`src/rtl/if_fetch_unit.sv`:
```
// Instruction-fetch stage feeding the IF/ID pipeline register.
// Owns the PC and keeps at most one word request outstanding to instruction
// memory. A one-entry skid buffer absorbs a response that arrives while IF/ID
// is stalled. Redirects flush the presented slot and the skid. A response
// still in flight during a redirect is drained and discarded.
module if_fetch_unit #(
  parameter logic [31:0] RESET_PC  = 32'h0000_0000,
  parameter logic [31:0] NOP_INSTR = 32'h0000_0013
) (
  input  logic        clk,
  input  logic        reset,
  input  logic        stall,
  input  logic        redirect_valid,
  input  logic [31:0] redirect_pc,
  output logic        imem_req,
  output logic [31:0] imem_addr,
  input  logic        imem_ready,
  input  logic        imem_rvalid,
  input  logic [31:0] imem_rdata,
  output logic [31:0] PC_out,
  output logic [31:0] instruction_out,
  output logic [31:0] adder_out,
  output logic        fetch_valid
);

  // FETCH: may issue a request; WAIT: one request outstanding;
  // HOLD: response parked in skid until IF/ID frees the slot;
  // DRAIN: outstanding response belongs to a flushed path.
  typedef enum logic [1:0] {
    ST_FETCH = 2'd0,
    ST_WAIT  = 2'd1,
    ST_HOLD  = 2'd2,
    ST_DRAIN = 2'd3
  } state_t;

  // Clear the two byte-offset bits so every fetch address is word aligned.
  function automatic logic [31:0] word_align(input logic [31:0] addr);
    return addr & 32'hFFFF_FFFC;
  endfunction

  // Sequential address; wraps modulo 2^32 by construction.
  function automatic logic [31:0] next_word(input logic [31:0] addr);
    return addr + 32'd4;
  endfunction

  state_t      r_state;
  state_t      w_state_nxt;

  logic [31:0] r_pc;
  logic [31:0] r_req_addr;
  logic        r_skid_valid;
  logic [31:0] r_skid_pc;
  logic [31:0] r_skid_instr;
  logic        r_fetch_valid;
  logic [31:0] r_pc_out;
  logic [31:0] r_instr_out;
  logic [31:0] r_adder_out;

  logic [31:0] w_pc_nxt;
  logic [31:0] w_req_addr_nxt;
  logic        w_skid_valid_nxt;
  logic [31:0] w_skid_pc_nxt;
  logic [31:0] w_skid_instr_nxt;
  logic        w_fetch_valid_nxt;
  logic [31:0] w_pc_out_nxt;
  logic [31:0] w_instr_out_nxt;
  logic [31:0] w_adder_out_nxt;

  logic        w_req;
  logic        w_accept;
  logic        w_consume;
  logic        w_slot_free;

  // A request is offered only from FETCH and never in a redirect cycle, so
  // the old path cannot get a request accepted while the PC is being replaced.
  assign w_req       = (r_state == ST_FETCH) & ~redirect_valid;
  assign w_accept    = w_req & imem_ready;
  assign w_consume   = r_fetch_valid & ~stall;
  assign w_slot_free = ~r_fetch_valid | w_consume;

  assign imem_req        = w_req;
  assign imem_addr       = r_pc;
  assign PC_out          = r_pc_out;
  assign instruction_out = r_instr_out;
  assign adder_out       = r_adder_out;
  assign fetch_valid     = r_fetch_valid;

  // Next-state and next-datapath decode; redirect has priority over everything.
  always_comb begin
    w_state_nxt       = r_state;
    w_pc_nxt          = r_pc;
    w_req_addr_nxt    = r_req_addr;
    w_skid_valid_nxt  = r_skid_valid;
    w_skid_pc_nxt     = r_skid_pc;
    w_skid_instr_nxt  = r_skid_instr;
    w_fetch_valid_nxt = r_fetch_valid;
    w_pc_out_nxt      = r_pc_out;
    w_instr_out_nxt   = r_instr_out;
    w_adder_out_nxt   = r_adder_out;

    if (redirect_valid) begin
      w_pc_nxt          = word_align(redirect_pc);
      w_fetch_valid_nxt = 1'b0;
      w_instr_out_nxt   = NOP_INSTR;
      w_skid_valid_nxt  = 1'b0;
      w_skid_pc_nxt     = 32'h0000_0000;
      w_skid_instr_nxt  = 32'h0000_0000;
      case (r_state)
        ST_WAIT: begin
          // A response landing in the redirect cycle is simply dropped;
          // otherwise it is still coming and must be drained.
          if (imem_rvalid) begin
            w_state_nxt = ST_FETCH;
          end else begin
            w_state_nxt = ST_DRAIN;
          end
        end
        ST_DRAIN: w_state_nxt = ST_DRAIN;
        default:  w_state_nxt = ST_FETCH;
      endcase
    end else begin
      if (w_accept) begin
        w_pc_nxt       = next_word(r_pc);
        w_req_addr_nxt = r_pc;
      end else begin
        w_pc_nxt       = r_pc;
        w_req_addr_nxt = r_req_addr;
      end

      // Consuming the presented instruction leaves a bubble unless something
      // new is loaded below in the same cycle.
      if (w_consume) begin
        w_fetch_valid_nxt = 1'b0;
        w_instr_out_nxt   = NOP_INSTR;
      end else begin
        w_fetch_valid_nxt = r_fetch_valid;
        w_instr_out_nxt   = r_instr_out;
      end

      case (r_state)
        ST_FETCH: begin
          if (w_accept) begin
            w_state_nxt = ST_WAIT;
          end else begin
            w_state_nxt = ST_FETCH;
          end
        end
        ST_WAIT: begin
          if (imem_rvalid) begin
            if (w_slot_free) begin
              w_fetch_valid_nxt = 1'b1;
              w_pc_out_nxt      = r_req_addr;
              w_instr_out_nxt   = imem_rdata;
              w_adder_out_nxt   = next_word(r_req_addr);
              w_state_nxt       = ST_FETCH;
            end else begin
              w_skid_valid_nxt  = 1'b1;
              w_skid_pc_nxt     = r_req_addr;
              w_skid_instr_nxt  = imem_rdata;
              w_state_nxt       = ST_HOLD;
            end
          end else begin
            w_state_nxt = ST_WAIT;
          end
        end
        ST_HOLD: begin
          if (w_consume & r_skid_valid) begin
            w_fetch_valid_nxt = 1'b1;
            w_pc_out_nxt      = r_skid_pc;
            w_instr_out_nxt   = r_skid_instr;
            w_adder_out_nxt   = next_word(r_skid_pc);
            w_skid_valid_nxt  = 1'b0;
            w_state_nxt       = ST_FETCH;
          end else if (~r_skid_valid) begin
            // Empty skid in HOLD cannot occur; recover to FETCH rather than lock up.
            w_state_nxt = ST_FETCH;
          end else begin
            w_state_nxt = ST_HOLD;
          end
        end
        ST_DRAIN: begin
          if (imem_rvalid) begin
            w_state_nxt = ST_FETCH;
          end else begin
            w_state_nxt = ST_DRAIN;
          end
        end
        default: w_state_nxt = ST_FETCH;
      endcase
    end
  end

  // FSM state register.
  always_ff @(posedge clk) begin
    if (reset) begin
      r_state <= ST_FETCH;
    end else begin
      r_state <= w_state_nxt;
    end
  end

  // PC, outstanding-request address, skid buffer and IF/ID output registers.
  always_ff @(posedge clk) begin
    if (reset) begin
      r_pc          <= RESET_PC;
      r_req_addr    <= 32'h0000_0000;
      r_skid_valid  <= 1'b0;
      r_skid_pc     <= 32'h0000_0000;
      r_skid_instr  <= 32'h0000_0000;
      r_fetch_valid <= 1'b0;
      r_pc_out      <= 32'h0000_0000;
      r_instr_out   <= NOP_INSTR;
      r_adder_out   <= 32'h0000_0000;
    end else begin
      r_pc          <= w_pc_nxt;
      r_req_addr    <= w_req_addr_nxt;
      r_skid_valid  <= w_skid_valid_nxt;
      r_skid_pc     <= w_skid_pc_nxt;
      r_skid_instr  <= w_skid_instr_nxt;
      r_fetch_valid <= w_fetch_valid_nxt;
      r_pc_out      <= w_pc_out_nxt;
      r_instr_out   <= w_instr_out_nxt;
      r_adder_out   <= w_adder_out_nxt;
    end
  end

endmodule
```
`config.mk`:
```
export PLATFORM = asap7
export DESIGN_NAME = if_fetch_unit
export DESIGN_NICKNAME = d
export VERILOG_FILES = /design/src/rtl/if_fetch_unit.sv
export SDC_FILE = /design/constraint.sdc
export NUM_CORES = 1
export LEC_CHECK = 0
export ABC_AREA = 1
export CORE_UTILIZATION = 44
export CORNER = BC
export CTS_BUF_LIST = BUFx2_ASAP7_75t_R BUFx4_ASAP7_75t_R BUFx8_ASAP7_75t_R
export CTS_CLUSTER_DIAMETER = 40
export DETAILED_ROUTE_END_ITERATION = 10
export DONT_BUFFER_PORTS = 1
export SETUP_SLACK_MARGIN = 40.0
export SYNTH_ARGS = -nofsm -noshare
export SYNTH_HDL_FRONTEND = slang
export SYNTH_SLANG_ARGS = --single-unit
```
`constraint.sdc`:
```
# times in ps, capacitances in fF
create_clock -name clk -period 520 [get_ports clk]
set_input_delay 78 -clock clk [delete_from_list [all_inputs] [get_ports clk]]
set_output_delay 78 -clock clk [all_outputs]
set_load 1 [all_outputs]
```
Yosys cells after proc, flatten, opt, wreduce, memory -nomap -nowiden
Index checks and enable logic that the tools add are counted.
- memory bits (read-only): 0
- input bits: 70
- memory bits (writable): 0
- memories: 0
- latch bits: 0
- word-level logic and storage cells: 71
- register bits after elaboration: 228
- muxes and demuxes: 33
- eq/ne operators: 7
- div/mod/pow operators: 0
- bitwise gates (word level): 9
- $mul: 0
- add/sub/neg operators: 3
- order comparisons: 0
- shift-type cells: 0
- reductions and logical operators: 8
- operator list (kind ; number):
    2-to-1 mux 32 bit ; 12
    case mux 32 bit (2 select lines) ; 3
    adder 32 x 3 -> 32 bit (second input constant) ; 3
    2-to-1 mux 2 bit ; 6
    2-to-1 mux 1 bit ; 8
    != test 2 bit (second input constant) ; 4
    case mux 2 bit (4 select lines) ; 1
    AND reduction 5 bit ; 1
    bitwise AND 1 bit ; 4
    == test 2 bit (second input constant) ; 2
    NOT 1 bit ; 4
    case mux 1 bit (2 select lines) ; 2
    case mux 2 bit (2 select lines) ; 1
    AND reduction 4 bit ; 1
    nonzero test 2 bit ; 2
    AND reduction 3 bit ; 1
    == test 2 x 1 -> 1 bit (second input constant) ; 1
    zero test 2 bit ; 1
    AND reduction 2 bit ; 1
    OR reduction 2 bit ; 1
    bitwise OR 1 bit ; 1

Depth between registers and ports, before layout
- word-level depth: 7
- gate-level depth with buffers: 14
- mapped depth without buffers: 11

Worst setup path after synthesis
OpenSTA, ideal clock, no wires.
- path type: input to register
- from: input redirect_valid
- to: register r_pc[4], in the netlist imem_addr[4]
- data required time: 513.1 ps
- stages: 8
- setup time: 6.9 ps
- path buffers: 3
- setup slack: 267.3 ps
- arrival: 245.7 ps
- cell sequence: BUFx2 INVx1 AND4x1 BUFx3 NOR2x1 BUFx2 AND2x2 OA21x2
- cells in the longest elaborated chain, start to end: 4
- elaborated cells on any way between the ends: 5
- classes of those cells: mux: 1; bitwise: 3; reduce/logical: 1
- ends and longest elaborated chain (item ; RTL line ; source):
    start: declaration ; 13 ; input logic redirect_valid,
    NOT 1 bit (no source line) ; -- ;
    bitwise AND 1 bit ; 76 ; assign w_req = (r_state == ST_FETCH) & ~redirect_valid;
    bitwise AND 1 bit ; 77 ; assign w_accept = w_req & imem_ready;
    nonzero test 2 bit (no source line) ; -- ;
    end signal: assignment ; 215 ; r_pc <= w_pc_nxt;
    end: declaration ; 49 ; logic [31:0] r_pc;
Several ways; a longest one is shown, not always the timed one.
A chain may end at the register's enable or synchronous reset.

Final worst setup path
- from: register r_state[0]
- to: register r_adder_out[21], in the netlist adder_out[21]
- cells in the longest elaborated chain, start to end: 3
- elaborated cells on any way between the ends: 8
- classes of those cells: eq/ne: 5; mux: 1; reduce/logical: 2
- ends and longest elaborated chain (item ; RTL line ; source):
    start: declaration ; 46 ; state_t r_state;
    start signal: assignment ; 198 ; r_state <= w_state_nxt;
    == test 2 x 1 -> 1 bit or == test 2 bit (tied branches) ; 140 ; case (r_state)
    != test 2 bit (no source line) or nonzero test 2 bit (tied branches) ; -- ;
    AND reduction 5 bit (no source line) ; -- ;
    end signal: assignment ; 223 ; r_adder_out <= w_adder_out_nxt;
    end: declaration ; 57 ; logic [31:0] r_adder_out;
Several ways; a longest one is shown, not always the timed one.

==> impl_metrics.csv <==
group,metric,value,unit
synth,async_flop_share,0,%
clock_network,clockRootBuffer,"BUFx4",
finish,final_nets,1506,
worst_setup_path,criticalPathCategory,"reg -> reg",
sta,period_share,83.1,%
die,initial_core_util,44.4,%
clock_network,cts_tree,"done",
drt,wl_m3,1690,um
clock_network,h-tree-depth,1,
synth,syn_avg_cell_area,0.120,um2
power,p_switching,350,uW
synth,synth.distinct_cells,36,
power,pwr-share-seq,48.3,%
finish,areaGrowthSynthToFinish,2.65,%
placed_design,dpl.hpwl,2770,um
drt,wl,3920,um
die,placementRows,74,
power,p_leak,116,nW
sta,period_minus_slack,432,ps
global_route,grt_use_total,9.50,%
clock_network,cts.clk_slew.worst_paths,12,ps
power,switching_share,25.3,%
placed_design,place_congestion,0.535,
synth,synth-seq-area-share,35.8,%
worst_setup_path,end_kind,"flop",
power,clock_power_share,39.8,%
sta,finalHoldViolCount,0,
power,internal-power,1.03,mW
synth,synthFlopType,"DFFHQNx1",
drt,drc_errors,0,
finish,antenna_cells,0,
global_route,grtUsagem4,3.41,%
drt,routedWlPerCell,2.45,um
sta,fin_setup_tns,0,ps
finish,utilization,45.6,%
power,peakVddDrop,2.20,mV
drt,vias,11900,
clock_network,clockBufferDepth,3,
global_route,m2_usage,23.9,%
clock_network,cts.sinks,218,
sta,setup_viol_count_final,0,
clock_network,clock_latency,74,ps
die,die_area,488,um2
power,p_total,1.38,mW
worst_hold_path,hold_path_class,"in -> reg",
die,ios,200,
drt,vias_per_cell,7.44,
worst_setup_path,reg2reg_slack,88,ps
run_status,outcome,"complete, no violations",
power,combPwrFrac,11.9,%
worst_setup_path,cp_data_required_time,584,ps
global_route,grt_pass1_wl,5930,um
die,coreArea,400,um2
worst_setup_path,crit_arrival,496,ps
sta,finalWorstSetupSlack,87.7,ps
finish,n_fill_cell,2072,
clock_network,cts_buffers,27,
synth,netlist_top_cells_count,"243 x INVx1, 218 x DFFHQNx1, 200 x OA21x2",
die,die_h,22.1,um
synth,synth_seq_cells,218,
clock_network,post_cts_resized,0,
placed_design,portBuffers,0,
finish,drive_gt1_share,28.2,%
placed_design,dp_slack,96.8,ps
clock_network,cts_setup_buffers,0,
global_route,grt_max_degree,80,
synth,syn_inst,1478,
drt,dr.pass1.iters,3,
synth,yosys_warnings,1,
sta,clock.fmax,2.31,GHz
sta,tightestPinTransition,237,ps
global_route,grt_busiest_layer,"M2",
sta,drv_slew,0,
synth,yosysMostFrequentCell,"INVx1",
worst_setup_path,slowest_delay,66,ps
sta,relSlewSlack,25.8,%
synth,synth_area_leader_cell,"DFFHQNx1",
drt,wl_m4,366,um
global_route,grt_pass1_vias,10500,
worst_setup_path,path_cells,"BUFx3 > INVx5 > NOR2x2 > AND3x2 > OR2x6 > NAND2x2 > INVx2 > OA21x2 > OAI21x1 > NOR2x1",
sta,fin_skew,4.72,ps
power,p_per_area,7590,mW/mm2
global_route,grt_overflow,0,
drt,wl_m2,1690,um
synth,syn_area,178,um2
synth,synth_top_area_share,35.8,%
worst_setup_path,start_kind,"flop",
drt,ant_nets,0,
run,maxCapViolCount,0,
sta,rsz0062_at_grt,"no",
synth,ys_top_cells_by_area,"DFFHQNx1 36%, OA21x2 11%, NAND2x1 9.3%",
global_route,grt_use_m3,17.0,%
die,die_w,22.1,um
worst_setup_path,slowest_stage,"AND3x2",
worst_setup_path,cp_max_fo,57,
drt,drt_iter0_drc,206,
clock_network,hold_buffers,1,
## worst paths after layout
kind | from | to | depth (start not counted)
worst min-delay path | redirect_pc[16] | imem_addr[16]$_SDFFE_PP0P_ | 2
worst max-delay path | r_state[0]$_SDFF_PP0_ | adder_out[21]$_SDFFE_PP0P_ | 10
worst max register to register | r_state[0]$_SDFF_PP0_ | adder_out[21]$_SDFFE_PP0P_ | 10
worst min register to register | r_skid_pc[2]$_SDFFE_PP0P_ | r_skid_pc[2]$_SDFFE_PP0P_ | 1
## worst max-delay path, delay by kind of cell, from the launching register on
kind / cells / cell delay [ps]
AND/OR/NAND/NOR: 5 / 164
flip-flops: 1 / 36
buffers and inverters: 3 / 125
AO/OA/AOI/OAI: 2 / 50
## power by group through the flow
stage / sequential (mW) / combinational (mW) / clock [mW]
floorplan: 0.686 / 0.157 / 0
global placement: 0.688 / 0.163 / 0
detailed placement: 0.688 / 0.164 / 0
CTS: 0.669 / 0.164 / 0.558
global route: 0.669 / 0.174 / 0.579
finish: 0.669 / 0.165 / 0.550
## kinds of logic after synthesis
family / share of synthesized area, %
and+or+nand+nor: 24.1
xor gates and xnor gates: 0.993
other: 0.0246
buffers and inverters: 10.7
AOI/OAI and AO/OA: 28.4
DFF: 35.8
## flip-flops by register name, indices dropped and copies added (netlist names), 2 cells and up
register and flops:
adder_out 30, imem_addr 30, r_state 2, instruction_out 32, r_skid_pc 30, r_skid_instr 32
PC_out 30, r_req_addr 30
## area by class of cell
class                      instances  area [um2]  area share [%]
tap                              148        4.32            2.37
inverter                         251        11.2            6.14
clock inverter                     3       0.190           0.104
sequential                       218        63.6            34.9
clock buffer                      42        6.52            3.57
multi-input combinational        917        95.1            52.2
tie                                6       0.262           0.144
timing repair buffer              15        1.20           0.656
## per-layer routing
| metal | vias up | part of all wire [%] |
|---|---|---|
| M1 | 4676 | - |
| M2 | 6452 | 43 |
| M3 | 622 | 43 |
| M4 | 146 | 9.3 |
| M5 | 0 | 4.6 |
| M6 | 0 | 0 |
| M7 | - | 0 |
## placed cells by master (no fill, tap or decap), types with 22 or more instances in the layout
| master | count |
|---|---|
| DFFHQNx1 | 218 |
| INVx1 | 242 |
| NAND3x1 | 22 |
| OA211x2 | 28 |
| NOR2x1 | 108 |
| AO32x1 | 30 |
| NAND2x1 | 188 |
| BUFx8 | 33 |
| OAI21x1 | 52 |
| AND2x2 | 68 |
| OA21x2 | 200 |
| AO21x1 | 30 |
| AOI21x1 | 67 |
## stage by stage
| step | area (um2) | hold slack [ps] | std cells |
|---|---|---|---|
| 2_1_floorplan | 178 | 35.1 | 1483 |
| 3_3_place_gp | 175 | 35.9 | 1547 |
| 3_5_place_dp | 175 | 36.2 | 1547 |
| 4_1_cts | 182 | 1.09 | 1593 |
| 5_1_grt | 182 | 0.0228 | 1600 |
| 6_report | 182 | 6.32 | 1600 |
No activity file was read; power rests on OpenSTA's default activity.
